This run uses the IHP SG13G2 PDK with a modified .lib file. The gates' delay, capacitance and power values were changed, so the results differ from those of the original IHP SG13G2. The other PDK files (.lef, .gds, wire RC) are unchanged.

[config.mk]
export PLATFORM = ihp-sg13g2
export DESIGN_NAME = v_pack_unit
export DESIGN_NICKNAME = d
export VERILOG_FILES = /design/src/rtl/v_pack_pkg.sv /design/src/rtl/v_pack_unit.sv
export SDC_FILE = /design/constraint.sdc
export NUM_CORES = 1
export LEC_CHECK = 0
export BUFFER_PORTS_ARGS = -buffer_cell sg13g2_buf_2
export CAP_MARGIN = 20
export CORE_ASPECT_RATIO = 1.2
export CORE_UTILIZATION = 50
export DETAILED_ROUTE_END_ITERATION = 7
export HOLD_SLACK_MARGIN = 0.02
export LIB_FILES = /design/modified/sg13g2_stdcell_typ_1p20V_25C.lib
export PLACE_DENSITY = 0.82
export SYNTH_ARGS = -nofsm -noshare
export SYNTH_HDL_FRONTEND = slang
export SYNTH_SLANG_ARGS = --single-unit
[constraint.sdc]
create_clock -name clk -period 2.8 [get_ports clk]
set_clock_uncertainty 0.05 [all_clocks]
set_input_delay 0.56 -clock clk [delete_from_list [all_inputs] [get_ports clk]]
set_output_delay 0.56 -clock clk [all_outputs]
set_load 0.05 [all_outputs]
[src/rtl/v_pack_pkg.sv]
// v_pack_pkg: shared widths, defaults and state constants for v_pack_unit
package v_pack_pkg;
  localparam int VEC_W = 64;
  localparam int HALF_W = 32;
  localparam int DEF_ADDR_W = 5;
  localparam int DEF_CNT_W = 16;
  typedef logic [1:0] state_t;
  localparam state_t LO = 2'd0;
  localparam state_t HI = 2'd1;
  localparam state_t WR = 2'd2;
endpackage

[src/rtl/v_pack_unit.sv]
// v_pack_unit: packs two 32-bit GPR beats into one vector regfile write; V_PACK_SPLAT_EN enables one-beat splat
module v_pack_unit
  import v_pack_pkg::*;
#(
  parameter int ADDR_W = DEF_ADDR_W,
  parameter int CNT_W = DEF_CNT_W
) (
  input  logic              clk,
  input  logic              reset,
  input  logic              in_valid,
  output logic              in_ready,
  input  logic [HALF_W-1:0] in_data,
  input  logic [ADDR_W-1:0] in_addr,
  input  logic              in_splat,
  input  logic              flush,
  input  logic              port_busy,
  output logic              from_GPR,
  output logic              D_En,
  output logic [ADDR_W-1:0] D_Addrs,
  output logic [VEC_W-1:0]  GPR_DATA,
  output logic              busy,
  output logic [CNT_W-1:0]  wr_count
);
  state_t state;
  logic accept;
  logic splat;
`ifdef V_PACK_SPLAT_EN
  assign splat = in_splat;
`else
  logic unused_splat;
  assign unused_splat = in_splat;
  assign splat = 1'b0;
`endif
  // handshake and write-strobe decode; flush suppresses both beat capture and the write
  always_comb begin
    in_ready = (state == LO) || (state == HI);
    busy = state != LO;
    from_GPR = state == WR;
    D_En = from_GPR && !port_busy && !flush;
    accept = in_valid && in_ready && !flush;
  end
  // sequencer: capture low beat and address, then high beat, then retire on the write cycle
  always_ff @(posedge clk or posedge reset) begin
    if (reset) begin
      state <= LO;
      GPR_DATA <= '0;
      D_Addrs <= '0;
      wr_count <= '0;
    end else if (flush) begin
      state <= LO;
    end else if (accept && state == LO) begin
      GPR_DATA <= splat ? {in_data, in_data} : {GPR_DATA[VEC_W-1:HALF_W], in_data};
      D_Addrs <= in_addr;
      state <= splat ? WR : HI;
    end else if (accept) begin
      GPR_DATA[VEC_W-1:HALF_W] <= in_data;
      state <= WR;
    end else if (D_En) begin
      state <= LO;
      wr_count <= wr_count + 1'b1;
    end
  end
endmodule

[ihp-sg13g2_excerpts/config.mk]
# Excerpt of ihp-sg13g2/config.mk
# A value set with ?= is a default, which the design's own settings replace.
export DONT_USE_CELLS += \
sg13g2_lgcp_1 \
sg13g2_sighold \
sg13g2_slgcp_1 \
sg13g2_dfrbp_2
export MIN_ROUTING_LAYER    ?= Metal2
export MAX_ROUTING_LAYER    ?= Metal5
[ihp-sg13g2_excerpts/tech.lef]
# Excerpt of ihp-sg13g2/lef/sg13g2_tech.lef
LAYER Metal2
  TYPE ROUTING ;
  DIRECTION VERTICAL ;
  PITCH 0.48 ;
  WIDTH 0.20 ;
END Metal2
LAYER Metal3
  TYPE ROUTING ;
  DIRECTION HORIZONTAL ;
  PITCH 0.42 ;
  WIDTH 0.20 ;
END Metal3
LAYER Metal4
  TYPE ROUTING ;
  DIRECTION VERTICAL ;
  PITCH 0.48 ;
  WIDTH 0.20 ;
END Metal4
LAYER Metal5
  TYPE ROUTING ;
  DIRECTION HORIZONTAL ;
  PITCH 0.42 ;
  WIDTH 0.20 ;
END Metal5
# Excerpt of ihp-sg13g2/lef/sg13g2_stdcell.lef
SITE CoreSite
  CLASS CORE ;
  SIZE 0.48 BY 3.78 ;
END CoreSite
[ihp-sg13g2_excerpts/setRC.tcl]
# Excerpt of ihp-sg13g2/setRC.tcl
# Resistance in kohm and capacitance in pF, per um of wire. Final timing uses extracted values instead.
set_layer_rc -layer Metal2 -resistance 2.53519E-03 -capacitance 1.69121E-04
set_layer_rc -layer Metal3 -resistance 1.54329E-03 -capacitance 1.82832E-04
set_layer_rc -layer Metal4 -resistance 6.31424E-04 -capacitance 1.66454E-04
set_layer_rc -layer Metal5 -resistance 6.84051E-04 -capacitance 8.57431E-05
set_wire_rc -signal -resistance 2.07259E-03 -capacitance 1.73072E-04
set_wire_rc -clock -resistance 2.48603E-03 -capacitance 1.44812E-04
[ihp-sg13g2_excerpts/modified/cells.lib]
/* modified .lib: these are not the original PDK's values */
/* An excerpt, not the whole library; the values are the modified ones that the flow read. Cells:
   for some kinds of gate, the type with the most instances after synthesis of run 1. Some cells of
   the worst setup path after synthesis of run 1 are included. Some of that path's arcs have their
   delay table, with only the index points near the path's slews and loads. The other tables are
   samples, cut to their first index points. Everything else is left out. */
/* /design/modified/sg13g2_stdcell_typ_1p20V_25C.lib (modified) */
library (sg13g2_stdcell_typ_1p20V_25C) {
  delay_model : table_lookup;
  capacitive_load_unit (1,pf);
  leakage_power_unit : "1pW";
  time_unit : "1ns";
  voltage_unit : "1V";
  input_threshold_pct_fall : 50;
  input_threshold_pct_rise : 50;
  nom_voltage : 1.2;
  output_threshold_pct_fall : 50;
  output_threshold_pct_rise : 50;
  slew_lower_threshold_pct_fall : 20;
  slew_lower_threshold_pct_rise : 20;
  slew_upper_threshold_pct_fall : 80;
  slew_upper_threshold_pct_rise : 80;
  power_lut_template (POWER_7x7ds1) {
    variable_1 : input_transition_time;
    variable_2 : total_output_net_capacitance;
  }
  lu_table_template (TIMING_DELAY_7x7ds1) {
    variable_1 : input_net_transition;
    variable_2 : total_output_net_capacitance;
  }
  power_lut_template (passive_POWER_7x1ds1) {
    variable_1 : input_transition_time;
  }
  cell (sg13g2_a21oi_1) {
    area : 9.072;
    cell_leakage_power : 146.531;
    pin (Y) {
      direction : "output";
      function : "!((A1*A2)+B1)";
      timing () {
        related_pin : "A1";
        timing_sense : negative_unate;
        timing_type : combinational;
        cell_rise (TIMING_DELAY_7x7ds1) {
          index_1 ("0.0186, 0.0966");
          index_2 ("0.001, 0.0234");
          values ( \
            "0.0347135, 0.13224", \
            "0.0537594, 0.15626" \
          );
        }
      }
    }
    pin (A1) {
      direction : "input";
      capacitance : 0.00313448;
    }
    pin (A2) {
      direction : "input";
      capacitance : 0.00317147;
    }
    pin (B1) {
      direction : "input";
      capacitance : 0.00299342;
    }
  }
  cell (sg13g2_and2_1) {
    area : 9.072;
    cell_leakage_power : 262.835;
    pin (X) {
      direction : "output";
      function : "(A*B)";
      timing () {
        related_pin : "A";
        timing_sense : positive_unate;
        timing_type : combinational;
        cell_rise (TIMING_DELAY_7x7ds1) {
          index_1 ("0.0186, 0.0966, 0.174");
          index_2 ("0.001, 0.0234");
          values ( \
            "0.078231, 0.159397", \
            "0.116215, 0.198529", \
            "0.141141, 0.22443" \
          );
        }
      }
    }
    pin (A) {
      direction : "input";
      capacitance : 0.00264426;
    }
    pin (B) {
      direction : "input";
      capacitance : 0.00263756;
    }
  }
  cell (sg13g2_buf_2) {
    area : 9.072;
    cell_leakage_power : 292.287;
    pin (X) {
      direction : "output";
      function : "A";
      timing () {
        related_pin : "A";
        timing_sense : positive_unate;
        timing_type : combinational;
        cell_rise (TIMING_DELAY_7x7ds1) {
          index_1 ("0.0186, 0.0966");
          index_2 ("0.001, 0.0468, 0.078");
          values ( \
            "0.0482187, 0.108534, 0.146172", \
            "0.0804172, 0.141662, 0.179258" \
          );
        }
      }
    }
    pin (A) {
      direction : "input";
      capacitance : 0.00272403;
    }
  }
  cell (sg13g2_dfrbpq_1) {
    area : 48.9888;
    cell_leakage_power : 760.669;
    pin (Q) {
      direction : "output";
      function : "IQ";
      timing () {
        related_pin : "CLK";
        timing_sense : non_unate;
        timing_type : rising_edge;
        cell_rise (TIMING_DELAY_7x7ds1) {
          index_1 ("0.0186, 0.0966");
          index_2 ("0.001, 0.0234");
          values ( \
            "0.165691, 0.234849", \
            "0.205516, 0.275284" \
          );
        }
      }
    }
    pin (CLK) {
      direction : "input";
      capacitance : 0.00301895;
      internal_power () {
        rise_power (passive_POWER_7x1ds1) {
          index_1 ("0.0186, 0.0966, 0.174");
          values ( \
            "0.00883744, 0.0085284, 0.00854952" \
          );
        }
      }
    }
    pin (D) {
      direction : "input";
      capacitance : 0.00154739;
    }
    pin (RESET_B) {
      direction : "input";
      capacitance : 0.00554446;
    }
    ff (IQ,IQN) {
      clear : "RESET_B'";
      clocked_on : "CLK";
      next_state : "D";
    }
  }
  cell (sg13g2_inv_1) {
    area : 5.4432;
    cell_leakage_power : 66.7834;
    pin (Y) {
      direction : "output";
      function : "!(A)";
      timing () {
        related_pin : "A";
        timing_sense : negative_unate;
        timing_type : combinational;
        cell_rise (TIMING_DELAY_7x7ds1) {
          index_1 ("0.0186, 0.0966, 0.174");
          index_2 ("0.001, 0.0234, 0.039");
          values ( \
            "0.0180969, 0.0747093, 0.112761", \
            "0.0350534, 0.112094, 0.151661", \
            "0.0435242, 0.141706, 0.185889" \
          );
        }
      }
    }
    pin (A) {
      direction : "input";
      capacitance : 0.00272408;
    }
  }
  cell (sg13g2_mux2_1) {
    area : 18.144;
    cell_leakage_power : 229.095;
    pin (X) {
      direction : "output";
      function : "(!S*A0)+(S*A1)";
      timing () {
        related_pin : "A0";
        timing_sense : positive_unate;
        timing_type : combinational;
        cell_rise (TIMING_DELAY_7x7ds1) {
          index_1 ("0.0186, 0.0966");
          index_2 ("0.001, 0.0234, 0.039");
          values ( \
            "0.0925374, 0.175255, 0.227248", \
            "0.134134, 0.217242, 0.269348" \
          );
        }
      }
      internal_power () {
        related_pin : "S";
        rise_power (POWER_7x7ds1) {
          index_1 ("0.0186, 0.0966");
          index_2 ("0.001, 0.0234");
          values ( \
            "0.00989368, 0.0103085", \
            "0.00979412, 0.0101879" \
          );
        }
      }
    }
    pin (A0) {
      direction : "input";
      capacitance : 0.00325324;
    }
    pin (A1) {
      direction : "input";
      capacitance : 0.00337499;
    }
    pin (S) {
      direction : "input";
      capacitance : 0.00590886;
    }
  }
  cell (sg13g2_nand2_1) {
    area : 7.2576;
    cell_leakage_power : 81.2456;
    pin (Y) {
      direction : "output";
      function : "!(A*B)";
    }
    pin (A) {
      direction : "input";
      capacitance : 0.00395372;
    }
    pin (B) {
      direction : "input";
      capacitance : 0.00408002;
    }
  }
  cell (sg13g2_nand2b_1) {
    area : 9.072;
    pin (Y) {
      direction : "output";
      function : "!(!A_N*B)";
      timing () {
        related_pin : "A_N";
        timing_sense : positive_unate;
        timing_type : combinational;
        cell_fall (TIMING_DELAY_7x7ds1) {
          index_1 ("0.0186, 0.0966, 0.174");
          index_2 ("0.001, 0.0234");
          values ( \
            "0.0701683, 0.177728", \
            "0.106241, 0.214465", \
            "0.128621, 0.237178" \
          );
        }
      }
    }
    pin (A_N) {
      direction : "input";
      capacitance : 0.00307179;
    }
    pin (B) {
      direction : "input";
      capacitance : 0.00414476;
    }
  }
  cell (sg13g2_nor2_1) {
    area : 7.2576;
    cell_leakage_power : 114.434;
    pin (Y) {
      direction : "output";
      function : "!(A+B)";
      timing () {
        related_pin : "B";
        timing_sense : negative_unate;
        timing_type : combinational;
        cell_rise (TIMING_DELAY_7x7ds1) {
          index_1 ("0.0186, 0.0966");
          index_2 ("0.039, 0.0648");
          values ( \
            "0.183164, 0.28839", \
            "0.208301, 0.313932" \
          );
        }
      }
    }
    pin (A) {
      direction : "input";
      capacitance : 0.00337515;
    }
    pin (B) {
      direction : "input";
      capacitance : 0.00324016;
    }
  }
  cell (sg13g2_o21ai_1) {
    area : 9.072;
    cell_leakage_power : 165.898;
    pin (Y) {
      direction : "output";
      function : "!((A1+A2)*B1)";
      timing () {
        related_pin : "A1";
        timing_sense : negative_unate;
        timing_type : combinational;
        cell_rise (TIMING_DELAY_7x7ds1) {
          index_1 ("0.0186, 0.0966");
          index_2 ("0.001, 0.0234");
          values ( \
            "0.0882308, 0.295188", \
            "0.12586, 0.337962" \
          );
        }
      }
    }
    pin (A1) {
      direction : "input";
      capacitance : 0.00414701;
    }
    pin (A2) {
      direction : "input";
      capacitance : 0.00410894;
    }
    pin (B1) {
      direction : "input";
      capacitance : 0.00394784;
    }
  }
  cell (sg13g2_or2_1) {
    area : 9.072;
    cell_leakage_power : 213.705;
    pin (X) {
      direction : "output";
      function : "(A+B)";
      timing () {
        related_pin : "A";
        timing_sense : positive_unate;
        timing_type : combinational;
        cell_rise (TIMING_DELAY_7x7ds1) {
          index_1 ("0.0186, 0.0966, 0.174");
          index_2 ("0.001, 0.0234, 0.039");
          values ( \
            "0.0450934, 0.0978728, 0.132619", \
            "0.0748243, 0.128022, 0.162811", \
            "0.0939976, 0.147891, 0.182647" \
          );
        }
      }
    }
    pin (A) {
      direction : "input";
      capacitance : 0.00343156;
    }
    pin (B) {
      direction : "input";
      capacitance : 0.003193;
    }
  }
  cell (sg13g2_xnor2_1) {
    area : 14.5152;
    cell_leakage_power : 194.767;
    pin (Y) {
      direction : "output";
      function : "!(A^B)";
      timing () {
        related_pin : "A";
        timing_sense : non_unate;
        timing_type : combinational;
        cell_rise (TIMING_DELAY_7x7ds1) {
          index_1 ("0.0186, 0.0966, 0.174");
          index_2 ("0.001, 0.0234");
          values ( \
            "0.0663632, 0.227426", \
            "0.0999641, 0.266671", \
            "0.120838, 0.300568" \
          );
        }
      }
      internal_power () {
        related_pin : "B";
        rise_power (POWER_7x7ds1) {
          index_1 ("0.0186, 0.0966, 0.174");
          index_2 ("0.001, 0.0234");
          values ( \
            "0.00715919, 0.00712944", \
            "0.00685572, 0.00699761", \
            "0.00686075, 0.00701015" \
          );
        }
      }
    }
    pin (A) {
      direction : "input";
      capacitance : 0.00657749;
    }
    pin (B) {
      direction : "input";
      capacitance : 0.00595332;
    }
  }
}
Results with the modified .lib:
### Use of the excerpt's cells after synthesis of run 1

Instances and area
* dfrbpq_1: count 87, area of all instances 4262.0 µm²
* mux2_1: count 69, area of all instances 1251.9 µm²
* xnor2_1: count 9, area of all instances 130.6 µm²
* nand2_1: count 9, area of all instances 65.3 µm²
* buf_2: count 6, area of all instances 54.4 µm²
* nor2_1: count 6, area of all instances 43.5 µm²
* inv_1: count 6, area of all instances 32.7 µm²
* or2_1: count 3, area of all instances 27.2 µm²
* and2_1: count 2, area of all instances 18.1 µm²
* a21oi_1: count 1, area of all instances 9.1 µm²
* nand2b_1: count 1, area of all instances 9.1 µm²
* o21ai_1: count 1, area of all instances 9.1 µm²
* types not in the excerpt (10): count 28, area of all instances 319.3 µm²
* total: count 228, area of all instances 6232.5 µm²

### Cell delays on the worst setup path before layout of run 1

Ideal clock, no wire load.

* path type: input port to output port
* arrival at the input port: 0.5600 ns

Arcs
* nand2b_1: timing arc A_N to Y, edges fall to fall, input slew 0.0000 ns, output load 0.0099 pF, arc delay 0.1041 ns, output arrival 0.6641 ns
* nor2_1: timing arc B to Y, edges fall to rise, input slew 0.0880 ns, output load 0.0561 pF, arc delay 0.2755 ns, output arrival 0.9396 ns

* arrival: 0.9396 ns
* required time: 2.1900 ns
* path slack: 1.2504 ns

Results with the modified .lib:
==> results of run 1 <==
==> layout by cell type (no fill, tap or decap), drive strengths merged, types with 2 or more instances in the layout <==
master / netlist / layout
nand2: 9 / 9
and2: 2 / 2
or2: 3 / 3
xnor2: 9 / 9
mux2: 69 / 69
nor4: 3 / 3
dfrbpq: 87 / 87
nor2: 6 / 6
nor3: 5 / 5
nand4: 2 / 2
nand3: 4 / 4
buf: 8 / 172
inv: 6 / 15
nor2b: 2 / 2
xor2: 8 / 8
==> registers in the layout, summed over array words and instances, names as in the netlist <==
| signal | flops |
|---|---|
| GPR_DATA | 64 |
| wr_count | 16 |
| D_Addrs | 5 |
| state | 2 |
==> worst max path at each step <==
stage	to	slack, ps	from	cells after the start
6_report	GPR_DATA[60]	1150	in_valid	6
3_5_place_dp	GPR_DATA[60]	830	in_valid	6
3_3_place_gp	GPR_DATA[56]	880	in_valid	6
5_1_grt	GPR_DATA[60]	1030	in_valid	6
2_1_floorplan	D_Addrs[0]	510	reset	1
4_1_cts	GPR_DATA[60]	1130	in_valid	6
==> routing by layer <==
layer	GRT usage, %	routed length (µm)	up-vias
Metal3	11.8	5120	8
Metal2	20.1	6560	973
Metal4	0	19	0
Metal1	-	-	1200
Metal5	0	0	-
==> area by class of cell <==
class / instances / area (µm²) / share of cell area (%)
sequential: 87 / 4260 / 53.5
multi-input combinational: 127 / 1860 / 23.4
timing repair buffer: 155 / 1370 / 17.2
clock buffer: 17 / 392 / 4.92
clock inverter: 9 / 49.0 / 0.615
inverter: 6 / 32.7 / 0.410
==> where the power goes <==
| group | switching (W) | internal, W |
|---|---|---|
| sequential | 0.000121 | 0.00168 |
| combinational | 0.000721 | 0.000363 |
| clock | 0.000321 | 0.000434 |
==> logic make-up (layout without fill, tap and decap cells) <==
kind of cell    Yosys count  after routing  synth area share [%]
xor+xnor                 17             17                  3.96
mux                      69             69                  20.1
simple gates             39             39                  5.53
flops                    87             87                  68.4
buf+inv                  14            187                  1.75
compound gates            2              2                 0.291
==> through the flow <==
step                      area [µm²]  worst slack, ps
after CTS                       7960             1130
after global placement          7520              883
after floorplan                 6230              510
after global routing            7960             1030
final                           7960             1150
after detailed placement        7520              829
==> out/summary.txt, run 1 <==
Top_reg_cell synth - dfrbpq_1
CTS buffer count - 17
Unrepaired setup endpoints after global routing - no
Hold slack - 266 ps
Slew @ Worst Pin - 597 ps
Wirelength per Cell - 29.2 µm
Total power - 0.00364 W
Biggest cell delay along the critical path - 530 ps
Post-route ant nets - 0
Hold Path Class - reg2reg
Reg2Reg Setup Slack - 1230 ps
Post-DP HPWL - 9.46 mm
WP buf/inv - 3
Via-to-Cell Ratio - 5.44
Post-Syn Area per Cell - 27.3 µm²
CP Cell Sequence - buf_2, nor2b_1, nand3b_1, buf_2, buf_1, mux2_1
Setup CP Type - in2reg
Initial antenna violation count - 0
IO Port Bufs - 130
Die width - 137 µm
FF+latch count, synth - 87
Slowest CP cell - nand3b_1
Post-CTS sizing - 0
Routed via count - 2181
Placed Cells - 375
Max frequency - 605 MHz
CP Launch Type - input pin
Area growth syn-to-layout - 27.8%
Worst r2r dst - GPR_DATA[60]
Synth area leader - dfrbpq_1
Clock Latency Late Sink - 280 ps
Slew Limit Headroom - 76.2%
Die H - 157 µm
Initial Utilization - 52.5%
Clock root cell - buf_4
Max Cap Viol - 0
Worst setup EP type - register
Antenna cells - 0
Hold-fix buffers, CTS - 0
Unique masters post-synth - 22
Shortest period the worst path allows - 1650 ps
Sinks on Clock Net - 87
DR DRC count - 0
CP delay by family, top - simple AND/OR/NAND/NOR gates
Arr. time, crit path - 1760 ps
Share of cells above drive strength 1 - 37.4%
Setup tns final - 0 ps
Worst endpoint required time - 2910 ps
Register area share after synthesis - 68.4%
Total gr overflow - 0
Final net count - 437
Non-Filler Instances - 401
Vias in the first global route - 2481
Max Fanout on Critical Path - 8
Global-route wire length before repair - 17.9 mm
Syn. warnings - 1
Status - complete, but fails checks
Worst hold endpoint - wr_count[15]
Share of the synthesized area in the top cell type - 68.4%
Pin count of the biggest net entering global routing - 17
Syn nets - 271
CTS tree - done
Core area - 11900 µm²
Syn Inst Count - 228
PD cells - 457 nW/µm²
Top area cells in the synthesized netlist - dfrbpq_1, mux2_1, xnor2_1
Detailed-router iteration count before antenna repair - 4
Row count - 31
R2r startpoint - state[1]
GRT Overall Usage - 7.66%
Clk pin slew, worst setup/hold paths - 30 ps
Tap cells - 0
CTS max path bufs - 2
Worst hold path stage count - 1
Final hold vios - 0
1st-iter DRT viols - 85
Pins Over Slew Limit - 0
Synth Cell Area - 6230 µm²
Commonest cells post-synth - dfrbpq_1, mux2_1, nand2_1, xnor2_1, xor2_1
I/O pin cnt - 132
Post-CTS Setup Bufs - 0
Worst VDD drop - 5.43 mV
Finished Core Util - 67.1%
Final period util - 59.0%
R2R cell count - 5
Violated checks - fanout limit
Max-fanout violation count - 1
# fillers - 522
Number of H-tree levels - 4
Most frequent cell after synthesis - dfrbpq_1
Final Wtd Congestion - 0.574
CP most frequent cell - buf_2
Setup violations, final - 0
Leak Pwr - 411 nW
Worst Hold Launch - wr_count[15]
WL final - 11.7 mm
Die area - 21500 µm²
(Power assumes the default switching activity.)
==> run 2, diff against run 1 <==
- CORE_UTILIZATION: 50 -> 45
- PLACE_DENSITY: 0.82 -> 0.78
- clock period: 2.8 -> 1.5 ns (I/O delays scaled with it)
Results with the modified .lib:
==> run 2 against run 1 <==
Hold slack worse by 170 ps. Via count increased by 1.6%. The run still ends with fanout limit unresolved. Total power is 87% higher. Largest power group unchanged.
==> out/summary.txt, run 2 (synthesis results as in run 1) <==
Wirelength per Cell - 29.5 µm (was 29.2 µm)
PD cells - 848 nW/µm² (was 457 nW/µm²)
Arr. time, crit path - 920 ps (was 1760 ps)
Initial Utilization - 46.7% (was 52.5%)
Biggest registers after layout - GPR_DATA: 64 flops, wr_count: 16 flops, D_Addrs: 5 flops (unchanged)
CTS buffer count - 17 (unchanged)
Slew Limit Headroom - 88.2% (was 76.2%)
Pin count of the biggest net entering global routing - 17 (unchanged)
Unrepaired setup endpoints after global routing - no (unchanged)
Max Cap Viol - 0 (unchanged)
Reg area - 4260 µm² (unchanged)
Metal4 wire len - 48 µm (was 19 µm)
Worst VDD drop - 8.25 mV (was 5.43 mV)
Reg2Reg Setup Slack - 250 ps (was 1230 ps)
Slew @ Worst Pin - 297 ps (was 597 ps)
GRT Overall Usage - 7.10% (was 7.66%)
R2R cell count - 4 (was 5)
Worst hold endpoint - state[0] (was wr_count[15])
Final worst setup slack - 225 ps (was 1150 ps)
Hold Path Class - in2reg (was reg2reg)
CP Cell Sequence - nand2b_1, nor2_1, buf_2 (was buf_2, nor2b_1, nand3b_1, buf_2, buf_1, mux2_1)
Worst Hold Launch - flush (was wr_count[15])
Area growth syn-to-layout - 28.4% (was 27.8%)
CP Launch Type - register (was input pin)
Worst r2r dst - wr_count[8] (was GPR_DATA[60])
Max frequency - 784 MHz
Vias in the first global route - 2488 (was 2481)
Max-fanout violation count - 1 (unchanged)
Final hold vios - 0 (unchanged)
WL final - 12.0 mm (was 11.7 mm)
Setup violations, final - 0 (unchanged)
Violated checks - fanout limit (unchanged)
Global-route wire length before repair - 17.7 mm (was 17.9 mm)
Max FFs per register - 64 (unchanged)
Die area - 23300 µm² (was 21500 µm²)
Max Fanout on Critical Path - 7 (was 8)
Routed via count - 2216 (was 2181)
Post-DP HPWL - 9.74 mm (was 9.46 mm)
Setup CP Type - reg2out (was in2reg)
Sinks on Clock Net - 87 (unchanged)
Non-Filler Instances - 406 (was 401)
Final Wtd Congestion - 0.565 (was 0.574)
Shortest period the worst path allows - 1270 ps
1st-iter DRT viols - 52 (was 85)
Placed Area - 7560 µm² (was 7520 µm²)
Tap cells - 0 (unchanged)
Wire length on Metal3 - 5.01 mm (was 5.12 mm)
Core area - 13400 µm² (was 11900 µm²)
Total gr overflow - 0 (unchanged)
Detailed-router iteration count before antenna repair - 4 (unchanged)
Post-CTS sizing - 0 (unchanged)
Share of cells above drive strength 1 - 37.7% (was 37.4%)
Number of H-tree levels - 4 (unchanged)
R2r startpoint - wr_count[2] (was state[1])
IO Port Bufs - 130 (unchanged)
Leak Pwr - 520 nW (was 411 nW)
CTS tree - done (unchanged)
Via-to-Cell Ratio - 5.46 (was 5.44)
Worst endpoint required time - 1150 ps (was 2910 ps)
Antenna cells - 0 (unchanged)
Setup tns final - 0 ps (unchanged)
Clock Latency Late Sink - 290 ps (was 280 ps)
Post-CTS Setup Bufs - 0 (unchanged)
Pins Over Slew Limit - 0 (unchanged)
Status - complete, but fails checks (unchanged)
Slowest CP cell - dfrbpq_1 (was nand3b_1)
CTS max path bufs - 2 (unchanged)
Design Area, Final - 8010 µm² (was 7960 µm²)
Multi-input logic area - 1860 µm² (unchanged)
Die H - 164 µm (was 157 µm)
Final net count - 442 (was 437)
Most flops, register - GPR_DATA (unchanged)
# fillers - 671 (was 522)
Dpl ws - 213 ps (was 829 ps)
Die width - 142 µm (was 137 µm)
Final period util - 85.0%
Biggest cell delay along the critical path - 260 ps (was 530 ps)
WL Metal2 - 6.93 mm (was 6.56 mm)
Initial antenna violation count - 0 (unchanged)
Worst setup EP type - output port (was register)
Post-route ant nets - 0 (unchanged)
DR DRC count - 0 (unchanged)
I/O pin cnt - 132 (unchanged)
Hold-fix buffers, CTS - 0 (unchanged)
Worst hold path stage count - 2 (was 1)
Total power - 0.00679 W (was 0.00364 W)
Most frequent cells in the layout - buf_2, dfrbpq_1, mux2_1 (unchanged)
Placed Cells - 380 (was 375)
Row count - 33 (was 31)
Commonest non-fill, non-tap cell in the layout - buf_2 (unchanged)
Clk pin slew, worst setup/hold paths - 30 ps (about the same)
Clock root cell - buf_4 (unchanged)
-- run 2: changes by cell type in the layout (fill, tap and decap cells not counted), sizes merged --
| cell | delta |
|---|---|
| buf | +5 |
-- run 2: per-stage QoR --
stage / utilization, % / hold slack [ps]
after floorplan: - / 289
after global placement: 56.7 / 250
after detailed placement: 56.7 / 270
after CTS: 60.0 / 78.9
after global routing: 60.0 / 72.3
final: 60.0 / 93.8
-- run 2: critical path: cells and delay by family (launching register included) --
| kind | cells | cell delay, ps |
|---|---|---|
| flip-flops | 1 | 260 |
| buffers and inverters | 1 | 140 |
| AND/OR/NAND/NOR | 2 | 230 |
-- run 2: layout make-up --
class	instances	share of cell area [%]
Clock buffer	17	4.90
Multi-Input combinational cell	127	23.3
Clock inverter	9	0.612
Inverter	6	0.431
Timing Repair Buffer	160	17.6
Sequential cell	87	53.2
-- run 2: report_power, final --
part	internal [W]	switching (W)	total, W
Sequential	0.00313	0.000228	0.00336
Clock	0.000810	0.000594	0.00140
Combinational	0.000681	0.00135	0.00203
-- run 2: layer usage --
| metal | vias to the layer above | share of wire (%) | track usage, % |
|---|---|---|---|
| Metal5 | - | 0 | 0 |
| Metal3 | 2 | 42 | 10.7 |
| Metal1 | 1214 | - | - |
| Metal2 | 1000 | 58 | 18.6 |
| Metal4 | 0 | 0.40 | 0 |
-- run 2: worst max path at each step --
stage	start	endpoint	depth (start not counted)
after floorplan	reset	D_Addrs[0]	1
after CTS	state[1]	D_En	3
after detailed placement	in_valid	GPR_DATA[55]	6
final	state[1]	D_En	3
after global placement	in_valid	GPR_DATA[35]	6
after global routing	state[1]	D_En	3
==> run 3, diff against run 2 <==
- clock period: 1.5 -> 1.1 ns (I/O delays scaled with it)
Results with the modified .lib:
==> run 3 against run 2 <==
The run still ends with fanout limit unresolved. Count of clock-buffer cells in the layout up 6. Critical path depth increased by 1. Combinational power rose by 40%. First-iteration DRC count is 130% higher. Flip-flop and latch count did not move. Total power increased by 39%. Non-clock buffer count rose by 24. Global-route usage rose by 0.078 points. Cell count is 7.4% higher. Clock power increased by 44%. Worst setup slack worse by 200 ps.
==> out/summary.txt, run 3 (synthesis results as in run 1) <==
Die H - 164 µm (unchanged)
Wire length on Metal3 - 5.00 mm (was 5.01 mm)
Global-route wire length before repair - 18.2 mm (was 17.7 mm)
CTS max path bufs - 2 (unchanged)
R2R cell count - 4 (unchanged)
Pin count of the biggest net entering global routing - 17 (unchanged)
Post-DP HPWL - 9.74 mm (unchanged)
Via-to-Cell Ratio - 5.35 (was 5.46)
PD cells - 1110 nW/µm² (was 848 nW/µm²)
Final net count - 466 (was 442)
Share of cells above drive strength 1 - 44.7% (was 37.7%)
Metal4 wire len - 66 µm (was 48 µm)
Commonest non-fill, non-tap cell in the layout - buf_2 (unchanged)
I/O pin cnt - 132 (unchanged)
Finished Core Util - 63.4% (was 60.0%)
Setup CP Type - reg2out (unchanged)
Clk pin slew, worst setup/hold paths - 30 ps (about the same)
Detailed-router iteration count before antenna repair - 4 (unchanged)
Worst hold path stage count - 3 (was 2)
Setup tns final - 0 ps (unchanged)
Tap cells - 0 (unchanged)
Final worst setup slack - 25.7 ps (was 225 ps)
Worst endpoint required time - 830 ps (was 1150 ps)
CTS buffer count - 17 (unchanged)
Die width - 142 µm (unchanged)
Max FFs per register - 64 (unchanged)
Number of H-tree levels - 4 (unchanged)
Post-route ant nets - 0 (unchanged)
Placed Area - 7830 µm² (was 7560 µm²)
Vias in the first global route - 2606 (was 2488)
Most frequent cells in the layout - buf_2, dfrbpq_1, mux2_1 (unchanged)
Reg2Reg Setup Slack - 60 ps (was 250 ps)
Sinks on Clock Net - 87 (unchanged)
Worst setup EP type - output port (unchanged)
Design Area, Final - 8470 µm² (was 8010 µm²)
Wirelength per Cell - 28.2 µm (was 29.5 µm)
Status - complete, but fails checks (unchanged)
Violated checks - fanout limit (unchanged)
DR DRC count - 0 (unchanged)
IO Port Bufs - 130 (unchanged)
Row count - 33 (unchanged)
Pins Over Slew Limit - 0 (unchanged)
Total gr overflow - 0 (unchanged)
Clock Latency Late Sink - 280 ps (was 290 ps)
Final hold vios - 0 (unchanged)
Dpl ws - -190 ps (was 213 ps)
Arr. time, crit path - 800 ps (was 920 ps)
1st-iter DRT viols - 117 (was 52)
Max Fanout on Critical Path - 4 (was 7)
Hold Path Class - in2reg (unchanged)
Hold slack - 75.2 ps (was 93.8 ps)
Area growth syn-to-layout - 35.9% (was 28.4%)
Worst hold endpoint - state[1] (was state[0])
Initial Utilization - 46.7% (unchanged)
Worst Hold Launch - port_busy (was flush)
Most flops, register - GPR_DATA (unchanged)
Worst VDD drop - 20.1 mV (was 8.25 mV)
Routed via count - 2334 (was 2216)
# fillers - 622 (was 671)
Core area - 13400 µm² (unchanged)
GRT Overall Usage - 7.18% (was 7.10%)
Biggest registers after layout - GPR_DATA: 64 flops, wr_count: 16 flops, D_Addrs: 5 flops (unchanged)
CP Launch Type - register (unchanged)
Antenna cells - 0 (unchanged)
Setup violations, final - 0 (unchanged)
Max frequency - 931 MHz
CTS tree - done (unchanged)
Clock root cell - buf_4 (unchanged)
Final period util - 97.7%
WL Metal2 - 7.21 mm (was 6.93 mm)
Leak Pwr - 501 nW (was 520 nW)
Max-fanout violation count - 1 (unchanged)
Worst r2r dst - wr_count[15] (was wr_count[8])
Slew Limit Headroom - 93.1% (was 88.2%)
R2r startpoint - wr_count[10] (was wr_count[2])
Max Cap Viol - 0 (unchanged)
Die area - 23300 µm² (unchanged)
Initial antenna violation count - 0 (unchanged)
Slew @ Worst Pin - 172 ps (was 297 ps)
Shortest period the worst path allows - 1070 ps
WL final - 12.3 mm (was 12.0 mm)
Final Wtd Congestion - 0.563 (was 0.565)
Unrepaired setup endpoints after global routing - yes (was no)
[run 3: area by class of cell]
cell class	count	area [µm²]	area share, %
Inverter	6	38.1	0.450
Timing Repair Buffer	184	1730	20.5
Clock inverter	9	49.0	0.578
Sequential cell	87	4290	50.6
Multi-Input combinational cell	127	1930	22.8
Clock buffer	23	435	5.14
[run 3: power by group]
| group | switching (W) | total (W) | internal (W) |
|---|---|---|---|
| sequential | 0.000311 | 0.00458 | 0.00427 |
| clock | 0.000844 | 0.00201 | 0.00117 |
| combinational | 0.00186 | 0.00285 | 0.000983 |
| total | 0.00302 | 0.00944 | 0.00642 |
[run 3: stage by stage]
stage          std cells  power [W]
2_1_floorplan        228    0.00649
3_3_place_gp         393    0.00739
4_1_cts              429    0.00950
5_1_grt              436    0.00981
6_report             436    0.00944
3_5_place_dp         394    0.00745
[run 3: worst max-delay path by stage]
stage	endpoint	from	cells after the start
global route	D_En	state[0]	4
CTS	busy	state[0]	3
floorplan	wr_count[14]	wr_count[2]	4
detailed placement	GPR_DATA[26]	in_valid	8
global placement	GPR_DATA[58]	in_valid	6
finish	D_En	state[0]	4
[run 3: routing by layer]
layer | share of wire, % | up-vias | track usage, %
Metal5 | 0 | - | 0
Metal4 | 0.54 | 0 | 0
Metal3 | 41 | 14 | 10.5
Metal2 | 59 | 1053 | 19.1
Metal1 | - | 1267 | -
[run 3: critical path: stages (launching register included)]
cell	delay, ps
dfrbpq_2	210
or2_1	100
buf_1	70
nor2_2	60
buf_8	80
[run 3: what timing repair did]
action                     4_1_cts  5_1_grt
resized for setup                8        8
setup buffers                    2        7
hold buffers                     1        0
pin swaps                        1        4
hold endpoints to repair         2        0
setup endpoints to repair       11       20
gates cloned                     0        0
